==> src/rtl/cla_seq_adder_ctrl_pkg.sv <==
// Shared definitions for the sequential 2-bit-slice CLA adder.
//   state_e  : controller FSM state encoding
//   width_ok : legality check for the WIDTH parameter (even and >= 2)
package cla_seq_adder_ctrl_pkg;

  typedef enum logic [1:0] {
    StIdle = 2'd0,
    StRun  = 2'd1,
    StDone = 2'd2
  } state_e;

  function automatic bit width_ok(int unsigned w);
    return (w >= 2) && ((w % 2) == 0);
  endfunction

endpackage

==> src/rtl/cla_seq_adder_ctrl_cla2_slice.sv <==
// Two-bit carry-lookahead adder slice.
//   a, b : 2-bit operand slices
//   cin  : carry into bit 0
//   s    : 2-bit sum
//   c    : c[0] = carry into bit 1, c[1] = slice carry-out
module cla2_slice (
  input  logic [1:0] a,
  input  logic [1:0] b,
  input  logic       cin,
  output logic [1:0] s,
  output logic [1:0] c
);

  logic [1:0] p;
  logic [1:0] g;

  assign p = a ^ b;
  assign g = a & b;

  // Both carries computed directly from p/g/cin, no ripple through c[0].
  assign c[0] = g[0] | (p[0] & cin);
  assign c[1] = g[1] | (p[1] & g[0]) | (p[1] & p[0] & cin);

  assign s = p ^ {c[0], cin};

endmodule

==> src/rtl/cla_seq_adder_ctrl.sv <==
// Multi-cycle adder: WIDTH-bit add through one 2-bit CLA slice, two bits per
// clock, LSB pair first, with a ready/start/done handshake.
//   clk, rst   : clock, synchronous active-high reset
//   start      : request, sampled only while ready=1
//   a, b, cin  : operands, captured on an accepted start
//   ready/busy : decoded from state (busy == RUN, ready == !busy)
//   done       : one-cycle pulse when sum/cout/ovf are valid
//   sum        : result, held until the next accepted start
//   cout, ovf  : carry out of bit WIDTH-1, signed overflow
module cla_seq_adder_ctrl
  import cla_seq_adder_ctrl_pkg::*;
#(
  parameter int unsigned WIDTH = 8
) (
  input  logic             clk,
  input  logic             rst,
  input  logic             start,
  input  logic [WIDTH-1:0] a,
  input  logic [WIDTH-1:0] b,
  input  logic             cin,
  output logic             ready,
  output logic             busy,
  output logic             done,
  output logic [WIDTH-1:0] sum,
  output logic             cout,
  output logic             ovf
);

  localparam int unsigned NSLICE = WIDTH / 2;
  localparam int unsigned CW     = (NSLICE > 1) ? $clog2(NSLICE) : 1;
  localparam logic [CW-1:0] LastCnt = CW'(NSLICE - 1);

  if (!width_ok(WIDTH)) begin : g_width_check
    $fatal(1, "cla_seq_adder_ctrl: WIDTH must be even and at least 2");
  end

  state_e           state_q;
  logic [CW-1:0]    cnt_q;
  logic             carry_q;
  logic [WIDTH-1:0] a_q;
  logic [WIDTH-1:0] b_q;

  logic [CW:0] base;
  logic [1:0]  sl_a;
  logic [1:0]  sl_b;
  logic [1:0]  sl_s;
  logic [1:0]  sl_c;

  // Bit offset of the current slice: 2*cnt.
  assign base = {cnt_q, 1'b0};
  assign sl_a = a_q[base +: 2];
  assign sl_b = b_q[base +: 2];

  cla2_slice u_slice (
    .a   (sl_a),
    .b   (sl_b),
    .cin (carry_q),
    .s   (sl_s),
    .c   (sl_c)
  );

  assign busy  = (state_q == StRun);
  assign ready = (state_q != StRun);

  always_ff @(posedge clk) begin
    if (rst) begin
      state_q <= StIdle;
      cnt_q   <= '0;
      carry_q <= 1'b0;
      a_q     <= '0;
      b_q     <= '0;
      sum     <= '0;
      cout    <= 1'b0;
      ovf     <= 1'b0;
      done    <= 1'b0;
    end else begin
      done <= 1'b0;
      unique case (state_q)
        StIdle, StDone: begin
          // DONE accepts directly so back-to-back adds need no idle bubble.
          if (start) begin
            a_q     <= a;
            b_q     <= b;
            carry_q <= cin;
            sum     <= '0;
            cout    <= 1'b0;
            ovf     <= 1'b0;
            cnt_q   <= '0;
            state_q <= StRun;
          end else begin
            state_q <= StIdle;
          end
        end
        StRun: begin
          sum[base +: 2] <= sl_s;
          carry_q        <= sl_c[1];
          if (cnt_q == LastCnt) begin
            cout    <= sl_c[1];
            // Carry into the MSB xor carry out of it.
            ovf     <= sl_c[0] ^ sl_c[1];
            done    <= 1'b1;
            state_q <= StDone;
          end else begin
            cnt_q <= cnt_q + 1'b1;
          end
        end
        default: state_q <= StIdle;
      endcase
    end
  end

endmodule
==> config.mk <==
export PLATFORM = asap7
export DESIGN_NAME = cla_seq_adder_ctrl
export DESIGN_NICKNAME = d
export VERILOG_FILES = /design/src/rtl/cla_seq_adder_ctrl_pkg.sv /design/src/rtl/cla_seq_adder_ctrl_cla2_slice.sv /design/src/rtl/cla_seq_adder_ctrl.sv
export SDC_FILE = /design/constraint.sdc
export NUM_CORES = 1
export LEC_CHECK = 0
export BUFFER_PORTS_ARGS = -buffer_cell BUFx2_ASAP7_75t_R
export CAP_MARGIN = 20
export CORE_ASPECT_RATIO = 0.6
export CORE_UTILIZATION = 51
export CORNER = BC
export CTS_CLUSTER_SIZE = 16
export DETAILED_ROUTE_END_ITERATION = 8
export HOLD_SLACK_MARGIN = 12.0
export MAX_ROUTING_LAYER = M5
export PLACE_DENSITY = 0.88
export SLEW_MARGIN = 10
export SYNTH_ARGS = -nofsm -noshare
export SYNTH_HDL_FRONTEND = slang
export SYNTH_SLANG_ARGS = --single-unit
==> constraint.sdc <==
# times in ps, capacitances in fF
create_clock -name clk -period 260 [get_ports clk]
set_clock_uncertainty 10 [all_clocks]
set_input_delay 0 -clock clk [delete_from_list [all_inputs] [get_ports clk]]
set_output_delay 0 -clock clk [all_outputs]
set_load 0.5 [all_outputs]
; ---- After elaboration in Yosys (flattened, before gate mapping)
; Index checks and enable logic that the tools add are counted.
[word_totals]
romBits = 0
wordCells = 59
mem_count = 0
mem_bits_rw = 0
latchBits = 0
register_bits = 32
[op_classes]
shift = 4
n_reduce_logical = 8
n_mux = 17
n_addsub = 2
n_eq_ne = 7
magnitude_cmp = 0
multipliers = 0
div_mod_pow = 0
bitwise_logic = 12
[op_table]
columns = op, n
row1 = $pmux 8 s2, 1
row2 = $shiftx 8x4->2, 2
row3 = $bwmux 8, 1
row4 = $mux 8, 1
row5 = $pmux 2 s2, 2
row6 = $shift 2x5->8 const A, 1
row7 = $shiftx 2x5->8, 1
row8 = $mux 1, 6
row9 = $mux 2, 3
row10 = $pmux 1 s2, 3
row11 = $reduce_and 3->1, 2
row12 = $neg 3->5, 1
row13 = $and 1x1->1, 4
row14 = $eq 2x2->1 const B, 2
row15 = $ne 2x1->1 const B, 2
row16 = $ne 2x2->1 const B, 2
row17 = $reduce_and 2->1, 2
row18 = $reduce_or 2->1, 2
row19 = $xor 2x2->2, 2
row20 = $or 1x1->1, 3
row21 = $add 2x1->2 const B, 1
row22 = $and 2x2->2, 1
row23 = $eq 2x1->1 const B, 1
row24 = $logic_not 2->1, 1
row25 = 3 further kinds, 3

; ---- Longest topological paths before layout
; Gate-level depths: netlist of run 1.
[logic_depth]
depth_word = 8
ltp_mapped = 10

; ---- Cells and area by module
; Synthesis of run 1 repeated with hierarchy kept, for this count alone.
[hier_totals]
hier_cells = 165
area_unflattened_um2 = 21.899
[modules_own_cells]
columns = module, n_inst, area_each_um2, cells_per_inst, seq_area_each_um2
row1 = cla_seq_adder_ctrl, 1, 20.995, 158, 9.331
row2 = cla2_slice, 1, 0.904, 7, 0.000

; ---- Worst setup path after synthesis of run 1
; No wires, ideal clock.
[synth_path]
path_type = register to register
from = register cnt_q[1]
to = register sum[1]
setup_time_ps = 15.3
path_slack_ps = -0.5
arrival_ps = 235.2
path_buffers = 2
period_less_slack_ps = 260.5
stages_incl_launch_ff = 10
cell_sequence = DFFHQNx1 > BUFx6f > BUFx3 > NAND2x1 > OA211x2 > AO21x1 > FAx1 > OAI21x1 > NAND2x1 > AO221x2
[synth_between]
elab_chain_cells = 8
word_cells_on_any_way = 12
[synth_rtl]
columns = element, line_no
row1 = "start, declared", cla_seq_adder_ctrl.sv:38  ; logic [CW-1:0] cnt_q;
row2 = "start signal, assigned", cla_seq_adder_ctrl.sv:104  ; cnt_q <= cnt_q + 1'b1;
row3 = $shiftx 8x4->2 (on tied branches), "cla_seq_adder_ctrl.sv:51, cla_seq_adder_ctrl.sv:52"
row4 = $xor 2x2->2, cla_seq_adder_ctrl_cla2_slice.sv:17  ; assign p = a ^ b;
row5 = $and 1x1->1, cla_seq_adder_ctrl_cla2_slice.sv:21  ; assign c[0] = g[0] | (p[0] & cin);
row6 = $or 1x1->1, cla_seq_adder_ctrl_cla2_slice.sv:21
row7 = $xor 2x2->2, cla_seq_adder_ctrl_cla2_slice.sv:24  ; assign s = p ^ {c[0], cin};
row8 = $shiftx 2x5->8, cla_seq_adder_ctrl.sv:95  ; sum[base +: 2] <= sl_s;
row9 = $bwmux 8 (*), cla_seq_adder_ctrl.sv:95
row10 = $pmux 8 s2 (*), cla_seq_adder_ctrl.sv:78  ; unique case (state_q)
row11 = "end signal, assigned by index", cla_seq_adder_ctrl.sv:95
row12 = "end, declared", cla_seq_adder_ctrl.sv:24  ; output logic [WIDTH-1:0] sum,
; Every way passes the cells marked *; elsewhere a longest branch is shown, timed or not.
; A chain may end at the register's enable or synchronous reset.

; ---- Worst setup path after layout of run 1
[layout_path]
from = register cnt_q[1]
to = register cout
[layout_between]
elab_chain_cells = 7
word_cells_on_any_way = 14
[layout_rtl]
columns = element, line_no
row1 = $shiftx 8x4->2 (on tied branches), "cla_seq_adder_ctrl.sv:51, cla_seq_adder_ctrl.sv:52"
row2 = $xor 2x2->2 / $and 2x2->2 (equally long branches), "cla_seq_adder_ctrl_cla2_slice.sv:17, cla_seq_adder_ctrl_cla2_slice.sv:18"
row3 = $and 1x1->1, cla_seq_adder_ctrl_cla2_slice.sv:22  ; assign c[1] = g[1] | (p[1] & g[0]) | (p[1] & p[0] & cin);
row4 = $or 1x1->1 / $and 1x1->1 (equally long branches), cla_seq_adder_ctrl_cla2_slice.sv:22
row5 = $or 1x1->1, cla_seq_adder_ctrl_cla2_slice.sv:22
row6 = $mux 1, cla_seq_adder_ctrl.sv:97  ; if (cnt_q == LastCnt) begin
row7 = $pmux 1 s2, cla_seq_adder_ctrl.sv:78
row8 = "end signal, assigned", cla_seq_adder_ctrl.sv:98  ; cout <= sl_c[1];
row9 = "end, declared", cla_seq_adder_ctrl.sv:25  ; output logic cout,
; Several ways; a longest one is shown, not always the timed one. The select of a mux whose other input is x is not followed.

==> results of run 1 <==
==> layer usage <==
metal / vias up / global-route usage, % / share of wire [%] / wire length, um
M1: 853 / - / - / -
M4: 23 / 3.07 / 10 / 56
M2: 1125 / 19.7 / 40 / 221
M5: 0 / 2.48 / 3.0 / 17
M7: - / - / 0 / 0
M3: 118 / 18.4 / 47 / 263
M6: 0 / - / 0 / 0
==> cells by family after synthesis <==
kind of cell | synth area share [%]
buffers and inverters | 10.3
and+or+nand+nor | 25.7
AOI/OAI and AO/OA | 24.3
adders and majority gates | 1.38
DFF | 38.3
==> what timing repair did <==
| action | in CTS | in global routing |
|---|---|---|
| hold endpoints to repair | 32 | 0 |
| hold buffers | 69 | 0 |
| setup buffers | 0 | 2 |
| setup endpoints to repair | 0 | 1 |
| resized for setup | 0 | 0 |
==> flip-flops by register name, summed over array words and instances (netlist names) <==
name     count
a_q          8
b_q          8
sum          8
cnt_q        2
state_q      2
carry_q      1
cout         1
done         1
ovf          1
==> layout by cell type, fill, tap and decap left out, drive strengths merged <==
cell type / Yosys / final
AND3: 3 / 3
INV: 29 / 29
OAI21: 4 / 4
MAJ: 1 / 1
OR2: 9 / 9
OAI22: 2 / 2
OA21: 8 / 8
NAND3: 2 / 2
FA: 1 / 1
AOI211: 2 / 2
BUF: 11 / 117
DFFHQN: 32 / 32
AND4: 6 / 6
AO221: 6 / 6
OR4: 4 / 4
NOR2: 12 / 12
OR3: 4 / 4
AND2: 5 / 5
OA31: 1 / 1
OA211: 23 / 23
NAND2: 20 / 20
OR5: 1 / 1
AO21: 2 / 2
==> worst paths after layout <==
path | startpoint | end | slack, ps | depth (start not counted)
min | rst | cnt_q[1]$_SDFFE_PP0P_ | 15 | 5
max | cnt_q[1]$_SDFFE_PP0P_ | cout$_SDFFE_PP0P_ | 11 | 10
min reg2reg | ovf$_SDFFE_PP0P_ | ovf$_SDFFE_PP0P_ | 26 | 1
max reg2reg | cnt_q[1]$_SDFFE_PP0P_ | cout$_SDFFE_PP0P_ | 11 | 10
==> power breakdown <==
| part | total [mW] | internal [mW] | switching, mW |
|---|---|---|---|
| logic | 0.122 | 0.0650 | 0.0568 |
| registers | 0.207 | 0.199 | 0.00862 |
| clock network | 0.209 | 0.137 | 0.0722 |
| total | 0.538 | 0.401 | 0.138 |
==> layout make-up <==
| type | count | area, um2 |
|---|---|---|
| clock buffer | 8 | 1.36 |
| fill | 207 | 11.7 |
| inverter | 29 | 1.40 |
| multi-input combinational | 116 | 12.5 |
| sequential | 32 | 9.33 |
| tap | 38 | 1.11 |
| timing repair buffer | 109 | 8.06 |
==> worst register-to-register path, stage by stage (launching register included) <==
cell and delay [ps]:
DFFHQNx1 47, BUFx3 22, NAND2x1 11, OA211x2 21
AO21x1 15, FAx1 24, BUFx3 24, INVx1 9
AND4x1 22, OA21x2 17, OA31x2 19
==> summary.txt, run 1 <==
Clocking
  – CTS Buf Count: 5
  – CTS root buf: BUFx2
  – Clock slew at reported path FFs: 25 ps
  – H-tree levels: 2
  – Max clock buf depth: 2
  – CTS tree: built
  – Clk Latency, worst-skew pair: 39 ps
  – Clk sinks: 32

STA
  – Setup violators final: 0
  – Final TNS setup: 0 ps
  – Max Freq: 4020 MHz
  – Final count of hold timing violations: 0
  – Relative slew slack: 72.1%
  – Fin worst setup slack: 11.1 ps
  – WHS: 15.0 ps
  – Slew @ Worst Pin: 89.3 ps
  – Max-slew violations: 0
  – Tmin final: 249 ps
  – Fin crit share: 95.7%
  – RSZ-0062 raised after global routing: false

Synthesis
  – Share of the synthesized area in the top cell type: 38.3%
  – Syn_area_per_cell: 0.130 um2
  – Distinct cells, synth: 33
  – Syn_nets: 209
  – Sequential fraction of the synthesis area: 38.3%
  – Total number of yosys warnings: 1
  – Synth cell count leaders: DFFHQNx1 (32), INVx1 (25), OA211x2 (23)
  – Post-synth top area cell: DFFHQNx1
  – Most instantiated library cell after synthesis: DFFHQNx1
  – Synth top area cells: DFFHQNx1 (38%), OA211x2 (11%), NAND2x1 (6.8%), INVx1 (4.5%), NOR2x1 (4.3%)
  – Synth Flop Type: DFFHQNx1
  – Cells after synthesis: 188
  – Flops & latches, synth: 32
  – Synthesized cell area: 24.3 um2
  – Asr flop ratio synth: 0%

Placed design
  – GP Congestion: 0.634
  – Placed Instance Area: 27.2 um2
  – Detailed-placement wirelength estimate: 331 um
  – Dpl ws: 13.8 ps
  – Number of port buffers: 32
  – Placed insts: 253

Setup path
  – Crit end category: register
  – Critical path data arrival time: 269 ps
  – CP top delay family: compound AO/OA/AOI/OAI gates
  – CP Class: register to register
  – CP max-delay cell: DFFHQNx1
  – CP max stage delay: 47 ps
  – Critical path peak fanout: 6
  – CP Buf/Inv Count: 3
  – Crit path launch type: register
  – Most frequent cell on the critical path: BUFx3
  – Crit path cell chain: BUFx3, NAND2x1, OA211x2, AO21x1, FAx1, BUFx3, INVx1, AND4x1, OA21x2, OA31x2
  – CP required: 280 ps

Drt
  – First-pass DRT Iterations: 3
  – Post-route ant nets: 0
  – # DRC: 0
  – Iter 0 DRT Violations: 61
  – Vias: 2119
  – Total Wirelength: 558 um
  – Vias/cell: 6.38
  – WL per Instance: 1.68 um

Status
  – Status: complete, no violations

Die
  – Die Area: 80.3 um2
  – Initial Util: 53.6%
  – Core Area: 45.4 um2
  – DIE HEIGHT: 7.35 um
  – Core Rows: 19
  – Ports: 33
  – Die width: 10.9 um

GRT
  – First-pass GRT wire length: 890 um
  – All-Layer GR Usage: 11.7%
  – GR Overflow Total: 0
  – Vias in the first global route: 1998
  – Largest net degree at the start of global routing: 31

Power
  – Leakage power: 22.0 nW
  – Pwr dens: 15900 nW/um2
  – Final Power: 0.538 mW
  – Max IR drop VDD: 6.43 mV

Cells and area
  – Final Cell Area: 33.8 um2
  – Ratio of cells with drive above 1 in the final layout: 60.9%
  – Final Util: 74.3%
  – Antenna Cells: 0
  – Final Instance Count excl. Fillers: 332
  – Synth-to-layout area growth: 38.7%
  – Nets: 314

Run
  – Maximum Capacitance Violations: 0

Hold path
  – Hold WC Path Type: input pin to register
Power figures use the tool's default switching activity.
==> run 2, diff against run 1 <==
ABC_AREA = 1   (was unset)
CORE_MARGIN = 2   (was unset)
==> summary.txt, run 2 <==
Status
  – Status: complete, no violations (unchanged)

STA
  – Fin worst setup slack: 3.81 ps (was 11.1 ps)
  – Max-slew violations: 0 (unchanged)
  – Relative slew slack: 59.9% (was 72.1%)
  – Tmin final: 256 ps (was 249 ps)
  – Slew @ Worst Pin: 128 ps (was 89.3 ps)
  – Max Freq: 3900 MHz (was 4020 MHz)
  – WHS: 12.8 ps (was 15.0 ps)
  – Final TNS setup: 0 ps (unchanged)
  – Fin crit share: 98.5% (was 95.7%)
  – Final count of hold timing violations: 0 (unchanged)
  – Setup violators final: 0 (unchanged)

Synthesis
  – Syn_area_per_cell: 0.122 um2 (was 0.130 um2)
  – Cells after synthesis: 203 (was 188)
  – Synth cell count leaders: INVx1 (35), DFFHQNx1 (32), OA21x2 (31) (was DFFHQNx1 (32), INVx1 (25), OA211x2 (23))
  – Most instantiated library cell after synthesis: INVx1 (was DFFHQNx1)
  – Synth Flop Type: DFFHQNx1 (unchanged)
  – Post-synth top area cell: DFFHQNx1 (unchanged)
  – Share of the synthesized area in the top cell type: 37.8% (was 38.3%)
  – Total number of yosys warnings: 1 (unchanged)
  – Syn_nets: 224 (was 209)
  – Sequential fraction of the synthesis area: 37.8% (was 38.3%)
  – Flops & latches, synth: 32 (unchanged)
  – Synthesized cell area: 24.7 um2 (was 24.3 um2)
  – Asr flop ratio synth: 0% (unchanged)
  – Synth top area cells: DFFHQNx1 (38%), OA21x2 (13%), NOR2x1 (6.7%), INVx1 (6.2%), NAND2x1 (6.0%) (was DFFHQNx1 (38%), OA211x2 (11%), NAND2x1 (6.8%), INVx1 (4.5%), NOR2x1 (4.3%))
  – Distinct cells, synth: 25 (was 33)

Die
  – Core Area: 45.7 um2 (was 45.4 um2)
  – DIE HEIGHT: 9.39 um (was 7.35 um)
  – Ports: 33 (unchanged)
  – Core Rows: 19 (unchanged)
  – Initial Util: 54.0% (was 53.6%)
  – Die Area: 122 um2 (was 80.3 um2)
  – Die width: 13.0 um (was 10.9 um)

Cells and area
  – Commonest non-fill, non-tap cell in the layout: BUFx2 (unchanged)
  – Final Instance Count excl. Fillers: 356 (was 332)
  – Synth-to-layout area growth: 39.6% (was 38.7%)
  – Fillers: 230 (was 207)
  – Ratio of cells with drive above 1 in the final layout: 56.9% (was 60.9%)
  – Top flop regs: a_q (8), b_q (8), sum (8) (unchanged)
  – Nets: 338 (was 314)
  – Antenna Cells: 0 (unchanged)
  – Most frequent cells in the layout: BUFx2 (112), INVx1 (35), OA21x2 (31) (was BUFx2 (106), DFFHQNx1 (32), INVx1 (25))
  – Final Util: 75.4% (was 74.3%)

Power
  – P_int: 0.329 mW (was 0.401 mW)
  – Sw Share: 29.8% (was 25.6%)
  – Net Switching: 0.139 mW (was 0.138 mW)
  – Part of the power in registers: 44.1% (was 38.5%)
  – Leakage power: 21.3 nW (was 22.0 nW)
  – Clock power share: 26.7% (was 38.9%)
  – Max IR drop VDD: 4.62 mV (was 6.43 mV)
  – Pwr dens: 13600 nW/um2 (was 15900 nW/um2)
  – Comb pwr share: 29.1% (was 22.6%)

Placed design
  – GP Congestion: 0.630 (was 0.634)
  – Dpl ws: -4.09 ps (was 13.8 ps)
  – Placed insts: 272 (was 253)
  – Number of port buffers: 32 (unchanged)
  – Detailed-placement wirelength estimate: 384 um (was 331 um)

GRT
  – GR Overflow Total: 0 (unchanged)
  – Vias in the first global route: 2079 (was 1998)
  – All-Layer GR Usage: 8.11% (was 11.7%)
  – First-pass GRT wire length: 979 um (was 890 um)
  – Largest net degree at the start of global routing: 25 (was 31)

Drt
  – WL per Instance: 1.70 um (was 1.68 um)
  – Vias/cell: 6.05 (was 6.38)
  – Iter 0 DRT Violations: 55 (was 61)
  – Vias: 2154 (was 2119)
  – # DRC: 0 (unchanged)
  – Total Wirelength: 605 um (was 558 um)
  – Post-route ant nets: 0 (unchanged)
  – First-pass DRT Iterations: 4 (was 3)

Setup path
  – R2r endpoint: sum[4]$_SDFFE_PP0P_ (was cout$_SDFFE_PP0P_)
  – CP max stage delay: 53 ps (was 47 ps)
  – Setup crit end: sum[4]$_SDFFE_PP0P_ (was cout$_SDFFE_PP0P_)
  – FF-to-FF Start: cnt_q[1]$_SDFFE_PP0P_ (unchanged)
  – CP max-delay cell: DFFHQNx2 (was DFFHQNx1)
  – Crit path cell chain: BUFx4f, NAND2x1, INVx1, AO221x1, FAx1, INVx1, AND3x1, AO21x1, AND2x2 (was BUFx3, NAND2x1, OA211x2, AO21x1, FAx1, BUFx3, INVx1, AND4x1, OA21x2, OA31x2)
  – Instance count on the critical path: 9 (was 10)
  – Setup crit start: cnt_q[1]$_SDFFE_PP0P_ (unchanged)
  – CP Class: register to register (unchanged)
  – Crit end category: register (unchanged)
  – Critical path data arrival time: 277 ps (was 269 ps)
  – Critical path peak fanout: 5 (was 6)
  – R2R depth: 9 (was 10)
  – CP required: 280 ps (about the same)
  – CP top delay family: buffers and inverters (was compound AO/OA/AOI/OAI gates)
  – Flop2flop setup slack: 4 ps (was 11 ps)
  – Most frequent cell on the critical path: INVx1 (was BUFx3)
  – CP Buf/Inv Count: 3 (unchanged)
  – Crit path launch type: register (unchanged)

Clocking
  – CTS tree: built (unchanged)
  – Clk Latency, worst-skew pair: 38 ps (was 39 ps)
  – Clock slew at reported path FFs: 21 ps (was 25 ps)
  – CTS Buf Count: 5 (unchanged)
  – H-tree levels: 2 (unchanged)
  – CTS root buf: BUFx2 (unchanged)
  – Max clock buf depth: 2 (unchanged)
  – Clk sinks: 32 (unchanged)

Hold path
  – Hold path depth: 6 (was 5)
  – Hold WC Path Type: input pin to register (unchanged)

Run
  – Maximum Capacitance Violations: 0 (unchanged)
## run 2: per-stage QoR
| stage | cell area (um2) | power [mW] |
|---|---|---|
| detailed placement | 28.0 | 0.316 |
| floorplan | 24.8 | 0.299 |
| finish | 34.5 | 0.468 |
| global route | 34.5 | 0.479 |
| CTS | 34.0 | 0.462 |
| global placement | 28.0 | 0.315 |
## run 2: area by class of cell
class	count	area (um2)	share of cell area (%)
clock buffer	8	0.744	2.16
inverter	41	1.97	5.71
multi-input combinational	122	12.7	36.9
sequential	32	9.36	27.2
tap	38	1.11	3.21
timing repair buffer	115	8.56	24.8
## run 2: tightest hold or removal path: cells and delay by family
family / cells / cell delay, ps
AOI/OAI and AO/OA: 2 / 26
buffers and inverters: 4 / 47
## run 2: metal layers
layer	routed length [um]	track usage [%]	vias to the layer above
M1	-	-	869
M2	234	13.7	1134
M3	283	11.9	122
M4	55	2.47	29
M5	31	2.38	0
M6	0	-	0
M7	0	-	-
## run 2: how the worst min path moves through the flow
stage,end,startpoint
5_1_grt,a_q[7]$_SDFFE_PP0P_,a[7]
4_1_cts,a_q[7]$_SDFFE_PP0P_,a[7]
3_5_place_dp,carry_q$_SDFFE_PP0P_,cin
2_1_floorplan,carry_q$_SDFFE_PP0P_,cin
3_3_place_gp,carry_q$_SDFFE_PP0P_,cin
6_report,a_q[7]$_SDFFE_PP0P_,a[7]
## run 2: cells by family (layout without fill, tap and decap cells)
logic type,after synthesis,count (layout),share of synthesized area (%)
compound gates,68,68,30.1
simple gates,53,53,20.0
buf+inv,49,164,11.3
flops,32,32,37.8
fa+ha+maj,1,1,0.827
## run 2: timing repair
action                                 4_1_cts  5_1_grt
setup endpoints to repair                    1        3
cloned                                       0        0
endpoints found under the hold margin       27        1
setup buffers                                0        3
resized for setup                            1        3
pin swaps                                    0        1
hold buffers                                72        1
## run 2: power groups by stage
stage          Clock, mW  Sequential [mW]  Combinational (mW)
3_3_place_gp           0            0.213               0.101
4_1_cts            0.125            0.206               0.131
5_1_grt            0.130            0.207               0.142
2_1_floorplan          0            0.213              0.0859
6_report           0.125            0.207               0.136
3_5_place_dp           0            0.214               0.103
==> run 3, diff against run 2 <==
PLACE_DENSITY = unset   (was 0.88)
PLACE_DENSITY_LB_ADDON = 0.2   (was unset)
==> summary.txt, run 3 (synthesis results as in run 2) <==
Placed design
  – Number of port buffers: 32 (unchanged)
  – Dpl ws: 5.28 ps (was -4.09 ps)
  – Placed insts: 272 (unchanged)
  – Detailed-placement wirelength estimate: 371 um (was 384 um)
  – Placed Instance Area: 28.0 um2 (unchanged)
  – GP Congestion: 0.600 (was 0.630)

Drt
  – WL per Instance: 1.54 um (was 1.70 um)
  – Iter 0 DRT Violations: 41 (was 55)
  – First-pass DRT Iterations: 2 (was 4)
  – Vias/cell: 5.94 (was 6.05)
  – # DRC: 0 (unchanged)
  – Post-route ant nets: 0 (unchanged)
  – Vias: 2107 (was 2154)
  – Total Wirelength: 546 um (was 605 um)

STA
  – Setup violators final: 0 (unchanged)
  – RSZ-0062 raised after global routing: false
  – Fin worst setup slack: 7.36 ps (was 3.81 ps)
  – Relative slew slack: 62.1% (was 59.9%)
  – WHS: 13.9 ps (was 12.8 ps)
  – Slew @ Worst Pin: 121 ps (was 128 ps)
  – Final TNS setup: 0 ps (unchanged)
  – Max Freq: 3960 MHz (was 3900 MHz)
  – Max-slew violations: 0 (unchanged)
  – Final count of hold timing violations: 0 (unchanged)
  – Tmin final: 253 ps (was 256 ps)
  – Fin crit share: 97.2% (was 98.5%)

Cells and area
  – Final Cell Area: 34.2 um2 (was 34.5 um2)
  – Top flop regs: a_q (8), b_q (8), sum (8) (unchanged)
  – Most frequent cells in the layout: BUFx2 (113), INVx1 (35), OA21x2 (31) (was BUFx2 (112), INVx1 (35), OA21x2 (31))
  – Synth-to-layout area growth: 38.6% (was 39.6%)
  – Nets: 337 (was 338)
  – Ratio of cells with drive above 1 in the final layout: 56.2% (was 56.9%)
  – Final Util: 74.8% (was 75.4%)
  – Fillers: 229 (was 230)
  – Final Instance Count excl. Fillers: 355 (was 356)
  – Commonest non-fill, non-tap cell in the layout: BUFx2 (unchanged)
  – Antenna Cells: 0 (unchanged)

Setup path
  – Critical path peak fanout: 5 (unchanged)
  – CP max stage delay: 58 ps (was 53 ps)
  – Critical path data arrival time: 273 ps (was 277 ps)
  – CP Class: register to register (unchanged)
  – Crit path cell chain: INVx3, NOR2x1, AO22x1, AO221x1, FAx1, OAI21x1, NOR2x2, OAI21x1, AOI21x1, BUFx2 (was BUFx4f, NAND2x1, INVx1, AO221x1, FAx1, INVx1, AND3x1, AO21x1, AND2x2)
  – CP required: 281 ps (was 280 ps)
  – CP max-delay cell: DFFHQNx2 (unchanged)
  – CP Buf/Inv Count: 2 (was 3)
  – Crit path launch type: register (unchanged)
  – CP top delay family: compound AO/OA/AOI/OAI gates (was buffers and inverters)
  – Most frequent cell on the critical path: OAI21x1 (was INVx1)
  – Crit end category: register (unchanged)

Clocking
  – CTS root buf: BUFx2 (unchanged)
  – Clk sinks: 32 (unchanged)
  – Clk Latency, worst-skew pair: 38 ps (about the same)
  – H-tree levels: 2 (unchanged)
  – Post-CTS setup buffer count: 0 (unchanged)
  – CTS Buf Count: 5 (unchanged)
  – Clock slew at reported path FFs: 24 ps (was 21 ps)
  – CTS tree: built (unchanged)
  – Max clock buf depth: 2 (unchanged)

GRT
  – GR Overflow Total: 0 (unchanged)
  – First-pass GRT wire length: 897 um (was 979 um)
  – Largest net degree at the start of global routing: 25 (unchanged)
  – All-Layer GR Usage: 7.42% (was 8.11%)
  – Vias in the first global route: 2061 (was 2079)

Die
  – Core Area: 45.7 um2 (unchanged)
  – Die Area: 122 um2 (unchanged)
  – DIE HEIGHT: 9.39 um (unchanged)
  – Die width: 13.0 um (unchanged)
  – Initial Util: 54.0% (unchanged)
  – Core Rows: 19 (unchanged)
  – Ports: 33 (unchanged)

Run
  – Maximum Capacitance Violations: 0 (unchanged)

Power
  – Max IR drop VDD: 4.53 mV (was 4.62 mV)
  – Leakage power: 20.8 nW (was 21.3 nW)
  – Pwr dens: 13600 nW/um2 (about the same)
  – Final Power: 0.466 mW (was 0.468 mW)

Status
  – Status: complete, no violations (unchanged)

Hold path
  – Hold WC Path Type: input pin to register (unchanged)
run 3: changes by cell type in the layout (fill, tap and decap cells not counted):
cell,change
BUFx2,+1
NOR2x1,+2
NOR2x2,-2
INVx3,+1
BUFx4f,-1
BUFx3,-2
run 3: power by group:
part	total (mW)	switching [mW]	internal, mW
sequential	0.206	0.00725	0.199
combinational	0.133	0.0651	0.0675
clock	0.127	0.0684	0.0587
total	0.466	0.141	0.325
run 3: tightest hold or removal path, stage by stage:
cell and delay [ps]:
BUFx2 10, BUFx2 11, BUFx2 11, BUFx2 12, BUFx2 21, AOI21x1 8
run 3: final timing paths:
path | to | startpoint | cells after the start | slack [ps]
setup / recovery | sum[1]$_SDFFE_PP0P_ | cnt_q[1]$_SDFFE_PP0P_ | 10 | 7
hold / removal | sum[3]$_SDFFE_PP0P_ | rst | 6 | 14
setup reg to reg | sum[1]$_SDFFE_PP0P_ | cnt_q[1]$_SDFFE_PP0P_ | 10 | 7
hold reg to reg | sum[7]$_SDFFE_PP0P_ | sum[7]$_SDFFE_PP0P_ | 1 | 26
run 3: area by class of cell:
| cell class | instances | area, um2 | area share (%) |
|---|---|---|---|
| sequential | 32 | 9.36 | 27.4 |
| tap | 38 | 1.11 | 3.24 |
| clock buffer | 7 | 0.671 | 1.96 |
| inverter | 41 | 1.97 | 5.75 |
| multi-input combinational | 122 | 12.6 | 36.9 |
| timing repair buffer | 114 | 8.41 | 24.6 |
| clock inverter | 1 | 0.0729 | 0.213 |
run 3: metal layers:
layer  global-route usage (%)  vias to the layer above  wire (um)
M2                       13.2                     1094        225
M1                          -                      867          -
M7                          -                        -          0
M5                       1.83                        0         24
M3                       10.4                      121        244
M6                          -                        0          0
M4                       2.50                       25         52
run 3: repair_timing:
| action | CTS | global route |
|---|---|---|
| hold endpoints to repair | 26 | 0 |
| gates resized for setup | 0 | 1 |
| setup endpoints to repair | 0 | 1 |
| hold buffers | 75 | 0 |
